This run uses the ASAP7 PDK with modified .lib files. The gates' delay, capacitance and power values were changed, so the results differ from those of the original ASAP7. The other PDK files (.lef, .gds, wire RC) are unchanged.

==> src/rtl/multu_hilo_unit_if.sv <==
// Control-block <-> multiply unit bundle: operands, function code, start level,
// and the unit's result/status outputs.
interface multu_hilo_unit_if #(
  parameter int WIDTH = 32
);
  logic [WIDTH-1:0] dataA;
  logic [WIDTH-1:0] dataB;
  logic [5:0]       Signal;
  logic             mulRes;
  logic [WIDTH-1:0] dataOut;
  logic             busy;
  logic             done;
  logic             seqErr;

  modport master (
    output dataA, dataB, Signal, mulRes,
    input  dataOut, busy, done, seqErr
  );

  modport slave (
    input  dataA, dataB, Signal, mulRes,
    output dataOut, busy, done, seqErr
  );
endinterface

==> src/rtl/multu_hilo_unit.sv <==
// Sequential WIDTHxWIDTH unsigned shift-add multiplier feeding the HI/LO pair.
// Define MULTU_SEQ_CHECK_EN to build the sticky seqErr sequencing checker.
module multu_hilo_unit #(
  parameter int WIDTH = 32
) (
  input  logic             clk,
  input  logic             reset,
  multu_hilo_unit_if.slave bus
);
  localparam int STEP_W = $clog2(WIDTH) + 1;
  localparam logic [5:0] FN_MULTU  = 6'b011001;
  localparam logic [5:0] FN_MFHI   = 6'b010000;
  localparam logic [5:0] FN_MFLO   = 6'b010010;
  localparam logic [5:0] FN_COMMIT = 6'b111111;
  localparam logic [STEP_W-1:0] LAST_STEP = STEP_W'(WIDTH - 1);

  typedef enum logic {IDLE, RUN} state_e;

  state_e               state_q, state_d;
  logic [2*WIDTH-1:0]   mcand_q, mcand_d;
  logic [2*WIDTH-1:0]   prod_q, prod_d, prod_sum;
  logic [WIDTH-1:0]     mplier_q, mplier_d;
  logic [WIDTH-1:0]     hi_q, hi_d, lo_q, lo_d;
  logic [STEP_W-1:0]    step_q, step_d;
  logic                 pend_q, pend_d;
  logic                 done_q, done_d;
  logic                 mulres_q;
  logic                 start, commit, finish, idle_commit;

  // Only the rising edge of mulRes starts a multiply; a held level does not retrigger.
  assign start       = bus.mulRes && !mulres_q && (bus.Signal == FN_MULTU);
  assign commit      = (bus.Signal == FN_COMMIT);
  assign finish      = (state_q == RUN) && !start && (step_q == LAST_STEP);
  assign idle_commit = (state_q == IDLE) && commit;
  assign prod_sum    = prod_q + (mplier_q[0] ? mcand_q : '0);

  always_comb begin
    // NOTE: every next-state value gets a default first, so no path can infer a latch.
    state_d  = state_q;
    mcand_d  = mcand_q;
    mplier_d = mplier_q;
    prod_d   = prod_q;
    step_d   = step_q;
    hi_d     = hi_q;
    lo_d     = lo_q;
    pend_d   = pend_q;
    done_d   = 1'b0;

    if (start) begin
      mcand_d  = {{WIDTH{1'b0}}, bus.dataA};
      mplier_d = bus.dataB;
      prod_d   = '0;
      step_d   = '0;
      pend_d   = 1'b0;
      state_d  = RUN;
    end else if (state_q == RUN) begin
      prod_d   = prod_sum;
      mcand_d  = mcand_q << 1;
      mplier_d = mplier_q >> 1;
      step_d   = step_q + 1'b1;
      if (commit) pend_d = 1'b1;
      if (finish) begin
        done_d  = 1'b1;
        pend_d  = 1'b0;
        state_d = IDLE;
        // A commit seen during the run lands with the finished product.
        if (pend_q || commit) begin
          hi_d = prod_sum[2*WIDTH-1:WIDTH];
          lo_d = prod_sum[WIDTH-1:0];
        end
      end
    end else if (idle_commit) begin
      hi_d = prod_q[2*WIDTH-1:WIDTH];
      lo_d = prod_q[WIDTH-1:0];
    end
  end

  always_ff @(posedge clk or negedge reset) begin
    if (!reset) begin
      state_q  <= IDLE;
      mcand_q  <= '0;
      mplier_q <= '0;
      prod_q   <= '0;
      step_q   <= '0;
      hi_q     <= '0;
      lo_q     <= '0;
      pend_q   <= 1'b0;
      done_q   <= 1'b0;
      mulres_q <= 1'b0;
    end else begin
      // NOTE: non-blocking assignments so every register samples pre-edge values.
      state_q  <= state_d;
      mcand_q  <= mcand_d;
      mplier_q <= mplier_d;
      prod_q   <= prod_d;
      step_q   <= step_d;
      hi_q     <= hi_d;
      lo_q     <= lo_d;
      pend_q   <= pend_d;
      done_q   <= done_d;
      mulres_q <= bus.mulRes;
    end
  end

  assign bus.busy = (state_q == RUN);
  assign bus.done = done_q;

  always_comb begin
    bus.dataOut = '0;
    if (bus.Signal == FN_MFHI)      bus.dataOut = hi_q;
    else if (bus.Signal == FN_MFLO) bus.dataOut = lo_q;
  end

`ifdef MULTU_SEQ_CHECK_EN
  logic avail_q, avail_d, err_q;

  // avail: a finished product exists that no commit has consumed yet.
  always_comb begin
    avail_d = avail_q;
    if (finish)           avail_d = !(pend_q || commit);
    else if (idle_commit) avail_d = 1'b0;
  end

  always_ff @(posedge clk or negedge reset) begin
    if (!reset) begin
      avail_q <= 1'b0;
      err_q   <= 1'b0;
    end else begin
      avail_q <= avail_d;
      err_q   <= err_q | (start && (state_q == RUN)) | (idle_commit && !avail_q);
    end
  end

  assign bus.seqErr = err_q;
`else
  assign bus.seqErr = 1'b0;
`endif
endmodule
==> src/flat_wrapper.sv <==
// flat-port wrapper written by rule: the top's interface ports become plain ports
module multu_hilo_unit_flat 
#(
  parameter int WIDTH = 32
)
  (clk, reset, bus_dataA, bus_dataB, bus_Signal, bus_mulRes, bus_dataOut, bus_busy, bus_done, bus_seqErr);
  multu_hilo_unit_if #(.WIDTH(WIDTH)) bus_i ();
  input  logic clk;
  input  logic reset;
  input wire logic [$bits(bus_i.dataA)-1:0] bus_dataA;
  input wire logic [$bits(bus_i.dataB)-1:0] bus_dataB;
  input wire logic [$bits(bus_i.Signal)-1:0] bus_Signal;
  input wire logic [$bits(bus_i.mulRes)-1:0] bus_mulRes;
  output wire logic [$bits(bus_i.dataOut)-1:0] bus_dataOut;
  output wire logic [$bits(bus_i.busy)-1:0] bus_busy;
  output wire logic [$bits(bus_i.done)-1:0] bus_done;
  output wire logic [$bits(bus_i.seqErr)-1:0] bus_seqErr;
  assign bus_i.dataA = bus_dataA;
  assign bus_i.dataB = bus_dataB;
  assign bus_i.Signal = bus_Signal;
  assign bus_i.mulRes = bus_mulRes;
  assign bus_dataOut = bus_i.dataOut;
  assign bus_busy = bus_i.busy;
  assign bus_done = bus_i.done;
  assign bus_seqErr = bus_i.seqErr;
  multu_hilo_unit #(.WIDTH(WIDTH)) u_core (.clk(clk), .reset(reset), .bus(bus_i));
endmodule
==> config.mk <==
export PLATFORM = asap7
export DESIGN_NAME = multu_hilo_unit_flat
export DESIGN_NICKNAME = d
export VERILOG_FILES = /design/src/rtl/multu_hilo_unit_if.sv /design/src/rtl/multu_hilo_unit.sv /design/src/flat_wrapper.sv
export SDC_FILE = /design/constraint.sdc
export NUM_CORES = 1
export LEC_CHECK = 0
export BUFFER_PORTS_ARGS = -buffer_cell BUFx2_ASAP7_75t_R
export CELL_PAD_IN_SITES_DETAIL_PLACEMENT = 1
export CELL_PAD_IN_SITES_GLOBAL_PLACEMENT = 1
export CORE_UTILIZATION = 25
export CORNER = WC
export DETAILED_ROUTE_END_ITERATION = 6
export PLACE_DENSITY_LB_ADDON = 0.1
export SLEW_MARGIN = 20
export SYNTH_ARGS = -nofsm -noshare
export SYNTH_HDL_FRONTEND = slang
export SYNTH_SLANG_ARGS = --single-unit
export WC_NLDM_LIB_FILES = /design/modified/asap7sc7p5t_AO_RVT_SS_nldm_211120.lib /design/modified/asap7sc7p5t_INVBUF_RVT_SS_nldm_220122.lib /design/modified/asap7sc7p5t_OA_RVT_SS_nldm_211120.lib /design/modified/asap7sc7p5t_SIMPLE_RVT_SS_nldm_211120.lib /design/modified/asap7sc7p5t_SEQ_RVT_SS_nldm_220123.lib
==> constraint.sdc <==
# times in ps, capacitances in fF
create_clock -name clk -period 4660 [get_ports clk]
set_clock_uncertainty 20 [all_clocks]
set_input_delay 466 -clock clk [delete_from_list [all_inputs] [get_ports clk]]
set_output_delay 466 -clock clk [all_outputs]
set_load 1 [all_outputs]
==> asap7_excerpts/config.mk <==
# From asap7/config.mk (excerpt)
# The design's config.mk overrides what is set with ?=.
export DONT_USE_CELLS          = *x1p*_ASAP7* *xp*_ASAP7*
export DONT_USE_CELLS          += SDF* ICG*
export IO_PLACER_H             ?= M4
export IO_PLACER_V             ?= M5
export MIN_ROUTING_LAYER       ?= M2
export MIN_CLK_ROUTING_LAYER   ?= M4
export MAX_ROUTING_LAYER       ?= M7
==> asap7_excerpts/tech.lef <==
# From asap7/lef/asap7_tech_1x_201209.lef (excerpt)
LAYER M1
  TYPE ROUTING ;
  DIRECTION VERTICAL ;
  PITCH 0.036 ;
  WIDTH 0.018 ;
END M1
LAYER M2
  TYPE ROUTING ;
  DIRECTION HORIZONTAL ;
  WIDTH 0.018 ;
  PITCH 0.045 0.036 ;
END M2
LAYER M3
  TYPE ROUTING ;
  DIRECTION VERTICAL ;
  PITCH 0.036 ;
  WIDTH 0.018 ;
END M3
LAYER M4
  TYPE ROUTING ;
  DIRECTION HORIZONTAL ;
  PITCH 0.048 ;
  WIDTH 0.024 ;
END M4
LAYER M5
  TYPE ROUTING ;
  DIRECTION VERTICAL ;
  PITCH 0.048 ;
  WIDTH 0.024 ;
END M5
LAYER M6
  TYPE ROUTING ;
  DIRECTION HORIZONTAL ;
  PITCH 0.064 ;
  WIDTH 0.032 ;
END M6
LAYER M7
  TYPE ROUTING ;
  DIRECTION VERTICAL ;
  PITCH 0.064 ;
  WIDTH 0.032 ;
  TYPE ROUTING ;
  DIRECTION VERTICAL ;
END M7
# From asap7/lef/asap7sc7p5t_28_R_1x_220121a.lef (excerpt)
SITE asap7sc7p5t
  CLASS CORE ;
  SIZE 0.054 BY 0.270 ;
END asap7sc7p5t
==> asap7_excerpts/setRC.tcl <==
# From asap7/setRC.tcl (excerpt)
# Resistance in kohm and capacitance in fF, per um of wire. Final timing uses extracted values instead.
set_layer_rc -layer M2 -resistance 4.62311E-02 -capacitance 1.84542E-01
set_layer_rc -layer M3 -resistance 3.63251E-02 -capacitance 1.53955E-01
set_layer_rc -layer M4 -resistance 2.03083E-02 -capacitance 1.89434E-01
set_layer_rc -layer M5 -resistance 1.93005E-02 -capacitance 1.71593E-01
set_layer_rc -layer M6 -resistance 1.18619E-02 -capacitance 1.76146E-01
set_layer_rc -layer M7 -resistance 1.25311E-02 -capacitance 1.47030E-01
set_wire_rc -signal -resistance 3.23151E-02 -capacitance 1.73323E-01
set_wire_rc -clock -resistance 5.13971E-02 -capacitance 1.44549E-01
==> asap7_excerpts/modified/cells.lib <==
/* Modified .lib (not the original ASAP7 values) */
/* Excerpt of the modified library that the flow read. Cells: for some kinds of gate, the type with
   the most total area after synthesis of the first run. Some cells of the worst setup path after
   synthesis of the first run are included. Delay tables are given for some arcs of that path, cut
   to the rows and columns near its slews and loads. Where several tables fit an arc's edges, the
   slowest sets its delay; tables that set no delay on this path are left out. Further tables are
   examples, with their first few index points only. Units and nominal conditions, the same in each
   file, are given once. Other cells, attributes and tables are omitted. */
/* /design/modified/asap7sc7p5t_AO_RVT_SS_nldm_211120.lib (modified) */
library (asap7sc7p5t_AO_RVT_SS_nldm_211120) {
  delay_model : table_lookup;
  capacitive_load_unit (1,ff);
  leakage_power_unit : "1pW";
  time_unit : "1ps";
  voltage_unit : "1V";
  nom_voltage : 0.63;
  lu_table_template (delay_template_7x7_x1) {
    variable_1 : input_net_transition;
    variable_2 : total_output_net_capacitance;
  }
  power_lut_template (power_template_7x7_x1) {
    variable_1 : input_transition_time;
    variable_2 : total_output_net_capacitance;
  }
  cell (AO21x1_ASAP7_75t_R) {
    area : 0.08748;
    leakage_power () {
      value : 1420.06;
    }
    pin (Y) {
      direction : output;
      function : "(A1 * A2) + (B)";
      max_capacitance : 46.08;
      internal_power () {
        related_pin : "B";
        when : "(!A1 * !A2)";
        rise_power (power_template_7x7_x1) {
          index_1 ("5, 10, 20");
          index_2 ("0.72, 1.44");
          values ( \
            "0.14119, 0.145822", \
            "0.1371, 0.141911", \
            "0.129581, 0.133838" \
          );
        }
      }
    }
    pin (A1) {
      direction : input;
      capacitance : 0.432185;
    }
    pin (A2) {
      direction : input;
      capacitance : 0.443732;
    }
    pin (B) {
      direction : input;
      capacitance : 0.444478;
    }
  }
  cell (AO221x1_ASAP7_75t_R) {
    area : 0.1458;
    pin (Y) {
      direction : output;
      function : "(A1 * A2) + (B1 * B2) + (C)";
      max_capacitance : 46.08;
      timing () {
        related_pin : "B2";
        timing_sense : positive_unate;
        timing_type : combinational;
        when : "(A1 * !A2 * B1 * !C)";
        cell_fall (delay_template_7x7_x1) {
          index_1 ("20, 40, 80");
          index_2 ("1.44, 2.88, 5.76");
          values ( \
            "91.9532, 108.267, 136.272", \
            "102.002, 118.433, 146.39", \
            "119.881, 136.251, 164.478" \
          );
        }
      }
    }
    pin (A1) {
      direction : input;
      capacitance : 0.36721;
    }
    pin (A2) {
      direction : input;
      capacitance : 0.339921;
    }
    pin (B1) {
      direction : input;
      capacitance : 0.406271;
    }
    pin (B2) {
      direction : input;
      capacitance : 0.378891;
    }
    pin (C) {
      direction : input;
      capacitance : 0.376232;
    }
  }
}
/* /design/modified/asap7sc7p5t_INVBUF_RVT_SS_nldm_220122.lib (modified) */
library (asap7sc7p5t_INVBUF_RVT_SS_nldm_211120) {
  lu_table_template (delay_template_7x7_x1) {
    variable_1 : input_net_transition;
    variable_2 : total_output_net_capacitance;
  }
  power_lut_template (power_template_7x7_x1) {
    variable_1 : input_transition_time;
    variable_2 : total_output_net_capacitance;
  }
  cell (BUFx2_ASAP7_75t_R) {
    area : 0.0729;
    leakage_power () {
      value : 848.655;
    }
    pin (Y) {
      direction : output;
      function : "A";
      max_capacitance : 92.16;
      timing () {
        related_pin : "A";
        timing_sense : positive_unate;
        timing_type : combinational;
        cell_rise (delay_template_7x7_x1) {
          index_1 ("5, 10, 20");
          index_2 ("1.44, 2.88");
          values ( \
            "41.0039, 49.9041", \
            "44.1911, 53.131", \
            "50.227, 59.0863" \
          );
        }
      }
      internal_power () {
        related_pin : "A";
        rise_power (power_template_7x7_x1) {
          index_1 ("5, 10");
          index_2 ("1.44, 2.88");
          values ( \
            "0.20677, 0.216188", \
            "0.203912, 0.213014" \
          );
        }
      }
    }
    pin (A) {
      direction : input;
      capacitance : 0.369745;
    }
  }
  cell (INVx1_ASAP7_75t_R) {
    area : 0.04374;
    leakage_power () {
      value : 487.939;
    }
    pin (Y) {
      direction : output;
      function : "!A";
      max_capacitance : 46.08;
      timing () {
        related_pin : "A";
        timing_sense : negative_unate;
        timing_type : combinational;
        cell_fall (delay_template_7x7_x1) {
          index_1 ("80, 160");
          index_2 ("1.44, 2.88");
          values ( \
            "47.0922, 64.2806", \
            "64.0499, 87.7349" \
          );
        }
      }
    }
    pin (A) {
      direction : input;
      capacitance : 0.491951;
    }
  }
}
/* /design/modified/asap7sc7p5t_OA_RVT_SS_nldm_211120.lib (modified) */
library (asap7sc7p5t_OA_RVT_SS_nldm_211120) {
  lu_table_template (delay_template_7x7_x1) {
    variable_1 : input_net_transition;
    variable_2 : total_output_net_capacitance;
  }
  cell (OA211x2_ASAP7_75t_R) {
    area : 0.11664;
    leakage_power () {
      value : 2244.72;
    }
    pin (Y) {
      direction : output;
      function : "(A1 * B * C) + (A2 * B * C)";
      max_capacitance : 92.16;
      timing () {
        related_pin : "B";
        timing_sense : positive_unate;
        timing_type : combinational;
        when : "(A1 * A2 * C)";
        cell_fall (delay_template_7x7_x1) {
          index_1 ("20, 40");
          index_2 ("1.44, 2.88, 5.76");
          values ( \
            "93.8415, 103.985, 119.905", \
            "105.291, 115.427, 131.425" \
          );
        }
      }
    }
    pin (A1) {
      direction : input;
      capacitance : 0.330338;
    }
    pin (A2) {
      direction : input;
      capacitance : 0.351424;
    }
    pin (B) {
      direction : input;
      capacitance : 0.266408;
    }
    pin (C) {
      direction : input;
      capacitance : 0.273864;
    }
  }
}
/* /design/modified/asap7sc7p5t_SIMPLE_RVT_SS_nldm_211120.lib (modified) */
library (asap7sc7p5t_SIMPLE_RVT_SS_nldm_211120) {
  lu_table_template (delay_template_7x7_x1) {
    variable_1 : input_net_transition;
    variable_2 : total_output_net_capacitance;
  }
  cell (AND2x2_ASAP7_75t_R) {
    area : 0.08748;
    leakage_power () {
      value : 1490.58;
    }
    pin (Y) {
      direction : output;
      function : "(A * B)";
      max_capacitance : 92.16;
    }
    pin (A) {
      direction : input;
      capacitance : 0.331147;
    }
    pin (B) {
      direction : input;
      capacitance : 0.362887;
    }
  }
  cell (AND3x1_ASAP7_75t_R) {
    area : 0.08748;
    pin (Y) {
      direction : output;
      function : "(A * B * C)";
      max_capacitance : 46.08;
      timing () {
        related_pin : "B";
        timing_sense : positive_unate;
        timing_type : combinational;
        cell_rise (delay_template_7x7_x1) {
          index_1 ("20, 40, 80");
          index_2 ("0.72, 1.44");
          values ( \
            "39.6031, 45.8303", \
            "44.604, 50.7973", \
            "52.7066, 59.1615" \
          );
        }
      }
    }
    pin (A) {
      direction : input;
      capacitance : 0.406014;
    }
    pin (B) {
      direction : input;
      capacitance : 0.378238;
    }
    pin (C) {
      direction : input;
      capacitance : 0.377654;
    }
  }
  cell (FAx1_ASAP7_75t_R) {
    area : 0.20412;
    pin (CON) {
      direction : output;
      function : "(!A * !B) + (!A * !CI) + (!B * !CI)";
      max_capacitance : 46.08;
      timing () {
        related_pin : "B";
        timing_sense : negative_unate;
        timing_type : combinational;
        when : "(!A * CI)";
        cell_rise (delay_template_7x7_x1) {
          index_1 ("20, 40");
          index_2 ("0.72, 1.44");
          values ( \
            "55.7282, 70.8512", \
            "65.2047, 80.3187" \
          );
        }
      }
    }
    pin (SN) {
      direction : output;
      function : "(A * B * !CI) + (A * !B * CI) + (!A * B * CI) + (!A * !B * !CI)";
      max_capacitance : 46.08;
    }
    pin (A) {
      direction : input;
      capacitance : 1.44602;
    }
    pin (B) {
      direction : input;
      capacitance : 1.5822;
    }
    pin (CI) {
      direction : input;
      capacitance : 1.20065;
    }
  }
  cell (MAJx2_ASAP7_75t_R) {
    area : 0.13122;
    leakage_power () {
      value : 1210.79;
    }
    pin (Y) {
      direction : output;
      function : "(A * B) + (A * C) + (B * C)";
      max_capacitance : 92.16;
    }
    pin (A) {
      direction : input;
      capacitance : 0.478057;
    }
    pin (B) {
      direction : input;
      capacitance : 0.899758;
    }
    pin (C) {
      direction : input;
      capacitance : 0.759054;
    }
  }
  cell (NAND2x1_ASAP7_75t_R) {
    area : 0.08748;
    leakage_power () {
      value : 611.94;
    }
    pin (Y) {
      direction : output;
      function : "(!A) + (!B)";
      max_capacitance : 46.08;
      timing () {
        related_pin : "A";
        timing_sense : negative_unate;
        timing_type : combinational;
        cell_rise (delay_template_7x7_x1) {
          index_1 ("5, 10, 20");
          index_2 ("0.72, 1.44");
          values ( \
            "18.4174, 24.2573", \
            "20.4404, 26.3304", \
            "24.7931, 30.6474" \
          );
        }
      }
    }
    pin (A) {
      direction : input;
      capacitance : 0.869405;
    }
    pin (B) {
      direction : input;
      capacitance : 0.868977;
    }
  }
  cell (NOR2x1_ASAP7_75t_R) {
    area : 0.08748;
    leakage_power () {
      value : 608.639;
    }
    pin (Y) {
      direction : output;
      function : "(!A * !B)";
      max_capacitance : 46.08;
      timing () {
        related_pin : "A";
        timing_sense : negative_unate;
        timing_type : combinational;
        cell_rise (delay_template_7x7_x1) {
          index_1 ("5, 10, 20");
          index_2 ("0.72, 1.44, 2.88");
          values ( \
            "16.8731, 22.4997, 33.6301", \
            "18.8479, 24.5163, 35.6925", \
            "22.2667, 27.9774, 39.2215" \
          );
        }
      }
    }
    pin (A) {
      direction : input;
      capacitance : 0.761566;
    }
    pin (B) {
      direction : input;
      capacitance : 0.77408;
    }
  }
  cell (OR2x2_ASAP7_75t_R) {
    area : 0.08748;
    leakage_power () {
      value : 1124.92;
    }
    pin (Y) {
      direction : output;
      function : "(A) + (B)";
      max_capacitance : 92.16;
      timing () {
        related_pin : "B";
        timing_sense : positive_unate;
        timing_type : combinational;
        cell_fall (delay_template_7x7_x1) {
          index_1 ("20, 40, 80, 160");
          index_2 ("1.44, 2.88");
          values ( \
            "59.3562, 67.3647", \
            "68.9054, 76.8505", \
            "84.045, 92.3458", \
            "104.055, 112.824" \
          );
        }
      }
    }
    pin (A) {
      direction : input;
      capacitance : 0.41627;
    }
    pin (B) {
      direction : input;
      capacitance : 0.428402;
    }
  }
  cell (TIEHIx1_ASAP7_75t_R) {
    area : 0.04374;
    leakage_power () {
      value : 0.733538;
    }
    pin (H) {
      direction : output;
      function : "1";
    }
  }
  cell (XNOR2x2_ASAP7_75t_R) {
    area : 0.16038;
    leakage_power () {
      value : 3017.56;
    }
    pin (Y) {
      direction : output;
      function : "(A * B) + (!A * !B)";
      max_capacitance : 92.16;
      timing () {
        related_pin : "B";
        timing_sense : negative_unate;
        timing_type : combinational;
        when : "!A";
        cell_rise (delay_template_7x7_x1) {
          index_1 ("20, 40");
          index_2 ("1.44, 2.88");
          values ( \
            "89.3515, 99.3397", \
            "100.094, 110.099" \
          );
        }
      }
    }
    pin (A) {
      direction : input;
      capacitance : 0.839038;
    }
    pin (B) {
      direction : input;
      capacitance : 0.798676;
    }
  }
}
/* /design/modified/asap7sc7p5t_SEQ_RVT_SS_nldm_220123.lib (modified) */
library (asap7sc7p5t_SEQ_RVT_SS_nldm_220123) {
  lu_table_template (delay_template_7x7) {
    variable_1 : input_net_transition;
    variable_2 : total_output_net_capacitance;
  }
  power_lut_template (passive_power_template_7x1) {
    variable_1 : input_transition_time;
  }
  cell (DFFASRHQNx1_ASAP7_75t_R) {
    area : 0.37908;
    leakage_power () {
      value : 2282.5;
    }
    pin (QN) {
      direction : output;
      function : "IQN";
      max_capacitance : 46.08;
      timing () {
        related_pin : "CLK";
        timing_sense : non_unate;
        timing_type : rising_edge;
        cell_fall (delay_template_7x7) {
          index_1 ("5, 10");
          index_2 ("0.72, 1.44");
          values ( \
            "134.177, 149.796", \
            "137.236, 152.891" \
          );
        }
      }
    }
    pin (CLK) {
      direction : input;
      capacitance : 0.416623;
      internal_power () {
        when : "(!D * !RESETN * !SETN * !QN)";
        rise_power (passive_power_template_7x1) {
          index_1 ("5, 10, 20");
          values ( \
            "0.320525, 0.318151, 0.314391" \
          );
        }
      }
    }
    pin (D) {
      direction : input;
      capacitance : 0.506699;
    }
    pin (RESETN) {
      direction : input;
      capacitance : 0.675864;
    }
    pin (SETN) {
      direction : input;
      capacitance : 0.985354;
    }
    ff (IQN,IQNN) {
      clear : "!SETN";
      clocked_on : "CLK";
      next_state : "!D";
      preset : "!RESETN";
    }
  }
}
# results with the modified .lib
# After elaboration in Yosys (flattened, before gate mapping)
# Cells that the tools add are included.
[totals]
in_bits = 73
regBits = 234
out_inout_bits = 35
elab_cells = 63
[classes]
addsub = 2
n_mux = 29
eq_ne = 7
reduce_logical = 13
bitwise_logic = 2
[ops]
columns = ["op", "count"]
rows = [
  ["$mux W32", 12],
  ["$mux W64", 5],
  ["$add A64 B64 Y64", 1],
  ["$eq A6 B5 Y1 const B", 4],
  ["$mux W6", 2],
  ["$mux W1", 10],
  ["$add A6 B1 Y6 const B", 1],
  ["$eq A6 B6 Y1 const B", 1],
  ["$logic_and A1 B1 Y1", 5],
  ["$ne A2 B2 Y1 const B", 2],
  ["$reduce_and A4 Y1", 1],
  ["$reduce_bool A2 Y1", 2],
  ["$reduce_bool A3 Y1", 1],
  ["$logic_not A1 Y1", 2],
  ["$not A1 Y1", 2],
  ["$reduce_and A2 Y1", 1],
  ["$logic_or A1 B1 Y1", 1],
]

# Depth between registers and ports, before layout
# Gate-level depths: netlist of the first run.
[depth]
depth_word = 9
depth_mapped = 23
ltp_nobuf = 13

# Least setup slack after synthesis of the first run
# OpenSTA, ideal clock, no wires.
[synth_timing]
path_kind = "reg-to-reg"
from = "register u_core.mplier_q[0]"
to = "register u_core.prod_q[56]"
n_path_buf = 10
required_ps = 4581.0
setup_slack_ps = 2682.5
synth_period_minus_slack_ps = 1977.5
arrival_time_ps = 1898.5
stages_incl_launch_ff = 24
setup_time_ps = 59.0
cell_sequence = "DFFASRHQNx1 BUFx6f BUFx6f BUFx3 BUFx3 BUFx3 BUFx2 BUFx2 BUFx2 OR2x2 BUFx2 FAx1 INVx1 AO221x1 OA221x2 AO21x1 AO211x2 AO221x1 AO21x1 OA211x2 XNOR2x2 AO21x1 AND3x1 BUFx2"
[synth_between]
elab_chain_cells = 4
[synth_rtl]
columns = ["element", "line", "source"]
rows = [
  ["from (decl)", "multu_hilo_unit.sv:22", "logic [WIDTH-1:0] mplier_q, mplier_d;"],
  ["from (signal assigned)", "multu_hilo_unit.sv:94", "mplier_q <= mplier_d;"],
  ["$mux W64", "multu_hilo_unit.sv:35", "assign prod_sum = prod_q + (mplier_q[0] ? mcand_q : '0);"],
  ["$add A64 B64 Y64", "multu_hilo_unit.sv:35", ""],
  ["$mux W64", "multu_hilo_unit.sv:56", "end else if (state_q == RUN) begin"],
  ["$mux W64", "multu_hilo_unit.sv:49", "if (start) begin"],
  ["to (signal assigned)", "multu_hilo_unit.sv:95", "prod_q <= prod_d;"],
  ["to (decl)", "multu_hilo_unit.sv:21", "logic [2*WIDTH-1:0] prod_q, prod_d, prod_sum;"],
]
# Every way passes these cells. The select of a mux whose other input is x is not followed.
# A chain may end at the register's enable or synchronous reset.

# Final worst setup path of the first run
[layout_timing]
from = "register u_core.mplier_q[0]"
to = "register u_core.hi_q[27]"
[layout_between]
elab_chain_cells = 5
[layout_rtl]
columns = ["element", "line", "source"]
rows = [
  ["$mux W64", "multu_hilo_unit.sv:35", ""],
  ["$add A64 B64 Y64", "multu_hilo_unit.sv:35", ""],
  ["$mux W32", "multu_hilo_unit.sv:67", "if (pend_q || commit) begin"],
  ["$mux W32", "multu_hilo_unit.sv:62", "if (finish) begin"],
  ["$mux W32", "multu_hilo_unit.sv:56", ""],
  ["to (signal assigned)", "multu_hilo_unit.sv:97", "hi_q <= hi_d;"],
  ["to (decl)", "multu_hilo_unit.sv:23", "logic [WIDTH-1:0] hi_q, hi_d, lo_q, lo_d;"],
]
# Every way passes these cells. The select of a mux whose other input is x is not followed.

# Cells and area after synthesis of the first run, for the excerpt's cell types
[synth_cell_usage]
columns = ["lib_cell", "count", "total_area_um2"]
rows = [
  ["DFFASRHQNx1", 234, 88.705],
  ["AO21x1", 270, 23.620],
  ["BUFx2", 292, 21.287],
  ["NAND2x1", 240, 20.995],
  ["XNOR2x2", 126, 20.208],
  ["OA211x2", 152, 17.729],
  ["AND2x2", 181, 15.834],
  ["OR2x2", 143, 12.510],
  ["AO221x1", 76, 11.081],
  ["NOR2x1", 119, 10.410],
  ["INVx1", 163, 7.130],
  ["MAJx2", 39, 5.118],
  ["AND3x1", 49, 4.287],
  ["FAx1", 1, 0.204],
  ["TIEHIx1", 1, 0.044],
  ["other types (30)", 488, 62.446],
  ["all cells", 2574, 321.606],
]

# Slew, load and delay along the worst setup path after synthesis of the first run
# OpenSTA, ideal clock, no wires.
[synth_launch]
path_kind = "reg-to-reg"
launch_clock_arrival_ps = 0.0
[synth_arcs]
columns = ["lib_cell", "pins", "edges", "in_slew_ps", "fanout", "load_fF", "cell_delay_ps", "out_arrival_ps"]
rows = [
  ["DFFASRHQNx1", "CLK to QN", "rise to fall", 0.0, 2, 1.31, 143.8, 143.8],
  ["BUFx6f", "A to Y", "fall to fall", 71.9, 10, 5.33, 78.7, 222.5],
  ["BUFx6f", "A to Y", "fall to fall", 31.6, 10, 6.44, 61.9, 284.5],
  ["BUFx3", "A to Y", "fall to fall", 31.0, 10, 6.79, 75.2, 359.7],
  ["BUFx3", "A to Y", "fall to fall", 50.2, 10, 4.87, 79.2, 438.9],
  ["BUFx3", "A to Y", "fall to fall", 41.2, 10, 5.22, 76.2, 515.1],
  ["BUFx2", "A to Y", "fall to fall", 42.2, 10, 4.03, 81.4, 596.5],
  ["BUFx2", "A to Y", "fall to fall", 46.6, 10, 5.24, 89.1, 685.5],
  ["BUFx2", "A to Y", "fall to fall", 56.4, 10, 4.55, 90.6, 776.1],
  ["OR2x2", "B to Y", "fall to fall", 51.7, 1, 0.37, 67.4, 843.5],
  ["BUFx2", "A to Y", "fall to fall", 23.1, 1, 1.58, 58.0, 901.4],
  ["FAx1", "B to CON", "fall to rise", 26.4, 2, 0.93, 63.3, 964.7],
  ["INVx1", "A to Y", "rise to fall", 117.8, 4, 1.70, 58.7, 1023.4],
  ["AO221x1", "B1 to Y", "fall to fall", 64.0, 1, 0.62, 98.9, 1122.3],
  ["OA221x2", "A2 to Y", "fall to fall", 36.7, 2, 1.28, 101.8, 1224.0],
  ["AO21x1", "B to Y", "fall to fall", 33.8, 3, 1.74, 80.0, 1304.0],
  ["AO211x2", "A1 to Y", "fall to fall", 45.2, 3, 1.18, 76.7, 1380.7],
  ["AO221x1", "B2 to Y", "fall to fall", 28.2, 5, 2.03, 102.7, 1483.5],
  ["AO21x1", "A1 to Y", "fall to fall", 57.6, 1, 0.26, 73.5, 1557.0],
  ["OA211x2", "B to Y", "fall to fall", 21.9, 1, 0.72, 89.8, 1646.8],
  ["XNOR2x2", "B to Y", "fall to rise", 33.9, 2, 1.50, 97.2, 1744.0],
  ["AO21x1", "A2 to Y", "rise to rise", 38.8, 2, 1.23, 68.8, 1812.8],
  ["AND3x1", "B to Y", "rise to rise", 45.3, 1, 0.37, 42.6, 1855.4],
  ["BUFx2", "A to Y", "rise to rise", 17.6, 1, 0.51, 43.0, 1898.5],
]
[synth_capture]
arrival_time_ps = 1898.5
required_ps = 4581.0
setup_slack_ps = 2682.5

# results with the modified .lib
==> results of run 1 <==
layout by cell type (no fill, tap or decap), types with 8 or more instances in the layout:
master | netlist | final
OR3x1 | 84 | 84
AND3x1 | 49 | 49
AND2x2 | 181 | 181
AO211x2 | 20 | 20
DFFASRHQNx1 | 234 | 234
AO31x2 | 19 | 19
BUFx16f | 0 | 34
AO221x1 | 76 | 76
OA21x2 | 75 | 75
AO22x1 | 50 | 50
MAJx2 | 39 | 39
NOR3x1 | 10 | 10
AOI22x1 | 14 | 14
NAND2x1 | 240 | 240
AOI211x1 | 16 | 16
OA211x2 | 152 | 152
BUFx3 | 12 | 12
AND4x1 | 9 | 9
INVx1 | 163 | 161
AO21x1 | 270 | 270
AOI21x1 | 34 | 34
OR5x1 | 8 | 8
OAI21x1 | 37 | 37
OR2x2 | 143 | 143
TIEHIx1 | 1 | 234
AOI221x1 | 8 | 8
XNOR2x2 | 126 | 126
BUFx6f | 2 | 39
OR4x1 | 32 | 32
XOR2x2 | 16 | 16
BUFx2 | 292 | 105
NOR2x1 | 119 | 119
metal layers:
metal  routed length [um]  vias to the layer above
M4                    488                       89
M5                    134                        0
M2                   4860                    14700
M1                      -                     8842
M7                      0                        -
M6                      0                        0
M3                   4970                      884
kinds of logic (layout without fill, tap and decap cells):
kind of cell    count (synthesis)  after routing  synth area share
buf+inv                       474            378            0.0943
flops                         234            234             0.276
other cells                     2            235          0.000272
xor+xnor                      144            144            0.0719
simple gates                  884            884             0.247
compound gates                796            796             0.294
fa+ha+maj                      40             40            0.0165
power groups by stage:
stage	combinational, mW	sequential [mW]	clock (mW)
3_3_place_gp	0.418	0.155	0
2_1_floorplan	0.392	0.129	0
5_1_grt	0.446	0.154	0.0722
6_report	0.427	0.151	0.0687
3_5_place_dp	0.422	0.154	0
4_1_cts	0.423	0.152	0.0704
worst max-delay path by stage:
stage / startpoint / end / slack [ps] / depth (start not counted)
final: u_core.mplier_q[0] / u_core.hi_q[27] / 2882 / 16
after global routing: u_core.mplier_q[0] / u_core.hi_q[27] / 2821 / 16
after CTS: u_core.mplier_q[0] / u_core.hi_q[13] / 2923 / 13
after detailed placement: u_core.mplier_q[0] / u_core.hi_q[13] / 2944 / 13
after global placement: u_core.mplier_q[0] / u_core.hi_q[27] / 2955 / 14
after floorplan: u_core.mplier_q[0] / u_core.prod_q[56] / 2683 / 23
registers in the layout, indices dropped and copies added (netlist names):
register	flops
u_core.mcand_q	64
u_core.bus.done	1
u_core.bus.busy	1
u_core.lo_q	32
u_core.hi_q	32
u_core.mulres_q	1
u_core.prod_q	64
u_core.mplier_q	32
u_core.pend_q	1
u_core.step_q	6
final cells by class:
| cell class | instances | area, sq um |
|---|---|---|
| multi-input cells | 1864 | 202 |
| fillers | 6657 | 928 |
| repair buffers | 176 | 20.0 |
| clock buffers | 29 | 8.75 |
| inverters | 163 | 7.22 |
| well taps | 331 | 9.65 |
| clock inverters | 10 | 1.28 |
| flip-flops and latches | 234 | 88.7 |
| tie cells | 235 | 10.3 |
stage by stage:
step	instance area (sq um)	cells	hold WS [ps]	setup WS [ps]
floorplan	332	2807	119	2683
global placement	332	2970	126	2955
finish	348	3042	127	2882
global route	348	3042	136	2821
detailed placement	333	2984	127	2944
CTS	343	3023	128	2923
==> flow_summary_export.csv, run 1 <==
group,metric,value,unit
run_status,status,"completed",
power_and_ir_drop,intPower,0.432,mW
logic_synthesis,async_flop_share,1.00,
min_path,hold_start,"u_core.lo_q[4]",
clock_tree,cts_tree,"done",
finish,antenna_cells,0,
clock_tree,clk_pin_slew,36,ps
worst_setup_path,crit_top_cell,"BUFx6f",
sta,relSlewSlack,0.229,
grt,gr-usage-m4,0.0131,
logic_synthesis,netlist_area,322,sq um
logic_synthesis,yosys_register_bits,234,
clock_tree,cts_root_buffer,"BUFx8",
power_and_ir_drop,clockPowerShare,0.106,
grt,grt_overflow,0,
grt,grt.m2_usage,0.221,
sta,tightestPinTransition,247,ps
clock_tree,holdBufCountCts,0,
finish,nets,2770,
worst_setup_path,rr_endpoint,"u_core.hi_q[27]",
logic_synthesis,netlist_instances,2574,
sta,max_freq,562,MHz
power_and_ir_drop,pwr-share-seq,0.234,
grt,busiest_layer,"M2",
worst_setup_path,critPathBufInv,5,
min_path,whs_path_depth,1,
detailed_routing,drtPass1Iterations,4,
sta,rsz0062_at_grt,"false",
floorplan,core,0.00128,sq mm
sta,hold_viol,0,
power_and_ir_drop,switchingPower,0.212,mW
worst_setup_path,cp-start-kind,"flop",
run,max_cap_viol_count,0,
clock_tree,h-tree-depth,1,
min_path,hold_end,"u_core.lo_q[4]",
floorplan,die_h,37.9,um
clock_tree,clk_path_buf_depth,3,
worst_setup_path,rrSetupSlack,2882,ps
clock_tree,cts_buffers,22,
floorplan,ioPinCount,108,
detailed_routing,vias,24500,
grt,grt_usage,0.0849,
placement,place_congestion,0.594,
power_and_ir_drop,p_leak,2420,nW
clock_tree,cts_setup_buffers,0,
worst_setup_path,cp.required,4820,ps
worst_setup_path,slowest_stage,"OA211x2",
grt,grt.m3_usage,0.170,
worst_setup_path,path_max_fanout,35,
floorplan,dieArea,0.00143,sq mm
floorplan,num_rows,132,
worst_setup_path,worstSetupPathType,"flop to flop",
clock_tree,clk_latency,237,ps
logic_synthesis,syn_area_per_cell,0.125,sq um
detailed_routing,drc,0,
grt,grt_pass1_vias,21700,
power_and_ir_drop,p_comb_frac,0.660,
worst_setup_path,crit_path_end_kind,"flop",
worst_setup_path,crit_path_max_incr_delay,180,ps
logic_synthesis,synth-seq-area-share,0.276,
floorplan,die_x,37.9,um
logic_synthesis,yosysWarnings,1,
clock_tree,cts_resized,0,
sta,drv_slew,0,
logic_synthesis,synth_top_cell_area_share,0.276,
detailed_routing,vias_per_cell,8.05,
logic_synthesis,synth_top_cell_by_area,"DFFASRHQNx1",
grt,grt_pass1_wl,14.8,mm
logic_synthesis,synthTopCellsByArea,"DFFASRHQNx1, AO21x1, BUFx2",
sta,setup_viol,0,
grt,grt_max_degree,71,
worst_setup_path,crit_chain,"BUFx6f -> BUFx6f -> BUFx6f -> BUFx16f -> BUFx16f -> NOR2x1 -> NAND2x1 -> AO221x1 -> AO21x1 -> AOI21x1 -> AO21x1 -> AOI221x1 -> OA211x2 -> XOR2x2 -> OR3x1 -> AO31x2",
worst_setup_path,rr_worst_depth,16,
finish,drive_gt1_frac,0.371,
detailed_routing,drt_iter0_markers,608,
sta,period_needed,1778,ps
detailed_routing,wl_per_cell,3.44,um
power_and_ir_drop,max-vdd-ir-drop,0.371,mV
finish,syn2layout_area_growth,8.31,%
floorplan,start_util,0.252,
detailed_routing,ant_nets,0,
power_and_ir_drop,p_sw_frac,0.328,
logic_synthesis,ys_top_cells_by_count,"BUFx2, AO21x1, NAND2x1",
sta,finalCritPeriodShare,0.382,
placement,dp_hpwl,8.01,mm
logic_synthesis,synth.most_common_cell,"BUFx2",
logic_synthesis,ys.flop_type,"DFFASRHQNx1",
clock_tree,cts.sinks,234,
worst_setup_path,path_delay_family,"compound AO/OA/AOI/OAI gates",
detailed_routing,drt-total-wl,10.5,mm
sta,finalSetupTns,0,ps
power_and_ir_drop,p_per_area,1860,mW/mm^2
placement,port_buffers,106,
power_and_ir_drop,total_power,0.646,mW
worst_setup_path,crit_arrival,1938,ps
min_path,hold_path_class,"flop to flop",
worst_setup_path,reg2reg_from,"u_core.mplier_q[0]",
finish,post-route-util,0.273,
logic_synthesis,synth.distinct_cells,45,
(Power assumes the default switching activity.)
==> run 2: changes to the inputs <==
- clock period: 4660 -> 1760 ps (I/O delays scaled with it)
# results with the modified .lib
==> run 2 against run 1 <==
Final cell count rose by 3.1%. Critical endpoint is now u_core.hi_q[23]. Count of clock-buffer cells in the layout increased by 3. Total power rose to 2.7 times the previous value. Sequential power grew to 2.6 times the previous value. Sequential cell count stayed put. Design area up 1.4%. Register-to-register slack worse by 2700 ps. Highest routed layer unchanged.
==> flow_summary_export.csv, run 2 (same netlist as run 1, synthesis figures left out) <==
group,metric,value,unit
min_path,hold_path_class,"input port to flop",
run,max_cap_viol_count,0,
clock_tree,holdBufCountCts,81,
finish,nets,2864,
detailed_routing,wl_m4,570,um
placement,dp_hpwl,8.10,mm
grt,grt_pass1_vias,22000,
sta,hold_viol,0,
floorplan,num_rows,132,
clock_tree,cts_root_buffer,"BUFx8",
detailed_routing,vias_per_cell,7.95,
min_path,hold_end,"u_core.pend_q",
sta,setup_slack,142,ps
worst_setup_path,crit_path_end_kind,"flop",
detailed_routing,m2Wirelength,4.95,mm
grt,grt_overflow,0,
placement,port_buffers,106,
grt,gr-usage-m4,0.0153,
placement,place_congestion,0.576,
sta,max_freq,618,MHz
sta,hold_ws,21.0,ps
detailed_routing,vias,25000,
worst_setup_path,rr_worst_depth,14,
worst_setup_path,rrSetupSlack,142,ps
sta,rsz0062_at_grt,"false",
clock_tree,clk_path_buf_depth,3,
floorplan,die_x,37.9,um
worst_setup_path,crit_path_max_incr_delay,155,ps
sta,finalSetupTns,0,ps
clock_tree,clk_pin_slew,34,ps
clock_tree,h-tree-depth,1,
placement,place_ws,186,ps
worst_setup_path,crit_arrival,1784,ps
clock_tree,cts.sinks,234,
worst_setup_path,worstSetupPathType,"flop to flop",
power_and_ir_drop,p_per_area,4860,mW/mm^2
floorplan,core,0.00128,sq mm
floorplan,die_h,37.9,um
floorplan,start_util,0.252,
worst_setup_path,critPathBufInv,3,
grt,grt.m2_usage,0.225,
sta,tightestPinTransition,230,ps
detailed_routing,drt-total-wl,10.6,mm
grt,grt_pass1_wl,15.0,mm
finish,antenna_cells,0,
worst_setup_path,rr_endpoint,"u_core.hi_q[23]",
worst_setup_path,path_delay_family,"compound AO/OA/AOI/OAI gates",
worst_setup_path,reg2reg_from,"u_core.mplier_q[0]",
grt,grt_max_degree,64,
sta,setup_viol,0,
grt,grt.m3_usage,0.169,
finish,top_regs,"u_core.mcand_q: 64 flops, u_core.prod_q: 64 flops",
run_status,status,"completed",
worst_setup_path,crit_chain,"BUFx6f -> BUFx6f -> BUFx6f -> NOR2x1 -> NAND2x1 -> AO21x1 -> AO221x1 -> AOI21x1 -> AO21x1 -> AO221x1 -> AO21x1 -> XOR2x2 -> AO21x1 -> AO31x2",
clock_tree,cts_tree,"done",
floorplan,ioPinCount,108,
worst_setup_path,cp-start-kind,"flop",
worst_setup_path,crit_top_cell,"AO21x1",
finish,drive_gt1_frac,0.392,
clock_tree,clk_latency,237,ps
clock_tree,cts_setup_buffers,0,
clock_tree,cts_buffers,23,
sta,drv_slew,0,
finish,layout_commonest_cell,"AO21x1",
finish,syn2layout_area_growth,9.84,%
detailed_routing,wl_per_cell,3.39,um
grt,grt_usage,0.0860,
sta,period_needed,1618,ps
power_and_ir_drop,max-vdd-ir-drop,1.06,mV
power_and_ir_drop,p_leak,2430,nW
grt,busiest_layer,"M2",
detailed_routing,drc,0,
detailed_routing,drtPass1Iterations,4,
sta,relSlewSlack,0.282,
worst_setup_path,slowest_stage,"BUFx6f",
detailed_routing,m3_length,4.96,mm
min_path,whs_path_depth,5,
finish,mostFrequentLayoutCells,"AO21x1, NAND2x1, DFFASRHQNx1, TIEHIx1, BUFx2",
worst_setup_path,cp.required,1926,ps
min_path,hold_start,"bus_Signal[5]",
detailed_routing,drt_iter0_markers,605,
floorplan,dieArea,0.00143,sq mm
worst_setup_path,path_max_fanout,53,
sta,finalCritPeriodShare,0.919,
detailed_routing,ant_nets,0,
[run 2: cell type report]
class | count | area (sq um)
inverter | 163 | 7.22
timing repair buffer | 269 | 24.5
sequential | 234 | 88.7
clock inverter | 9 | 1.04
fill | 6733 | 923
multi-input combinational | 1864 | 202
clock buffer | 32 | 9.36
tie | 235 | 10.3
tap | 331 | 9.65
[run 2: worst max path at each step]
stage	from	end	depth (start not counted)
2_1_floorplan	u_core.mplier_q[0]	u_core.prod_q[56]	23
3_3_place_gp	u_core.mplier_q[0]	u_core.hi_q[23]	14
3_5_place_dp	u_core.mplier_q[0]	u_core.hi_q[23]	14
4_1_cts	u_core.mplier_q[0]	u_core.hi_q[23]	14
5_1_grt	u_core.mplier_q[0]	u_core.hi_q[23]	14
6_report	u_core.mplier_q[0]	u_core.hi_q[23]	14
[run 2: per-stage QoR]
stage / util / cell area [sq um] / total power, mW / instances
after floorplan: - / 333 / 1.39 / 2807
after global placement: 0.261 / 333 / 1.52 / 2983
after detailed placement: 0.261 / 334 / 1.52 / 2985
after CTS: 0.274 / 350 / 1.72 / 3107
after global routing: 0.277 / 353 / 1.78 / 3137
final: 0.277 / 353 / 1.72 / 3137
[run 2: layer usage]
metal / up-vias / part of all wire
M3: 922 / 0.47
M7: - / 0
M1: 9030 / -
M5: 0 / 0.013
M2: 14900 / 0.47
M6: 0 / 0
M4: 85 / 0.054
[run 2: worst register-to-register path, delay by kind of cell (launching register included)]
kind | cells | stage delay (ps)
flip-flops | 1 | 146
AND/OR/NAND/NOR | 2 | 170
XOR/XNOR | 1 | 130
buffers and inverters | 3 | 351
AO/OA/AOI/OAI | 8 | 755
[run 2: where the power goes]
group / internal [mW] / leakage, nW / switching [mW]
combinational: 0.697 / 2000 / 0.428
sequential: 0.315 / 330 / 0.0828
clock: 0.138 / 101 / 0.0518
total: 1.15 / 2430 / 0.563
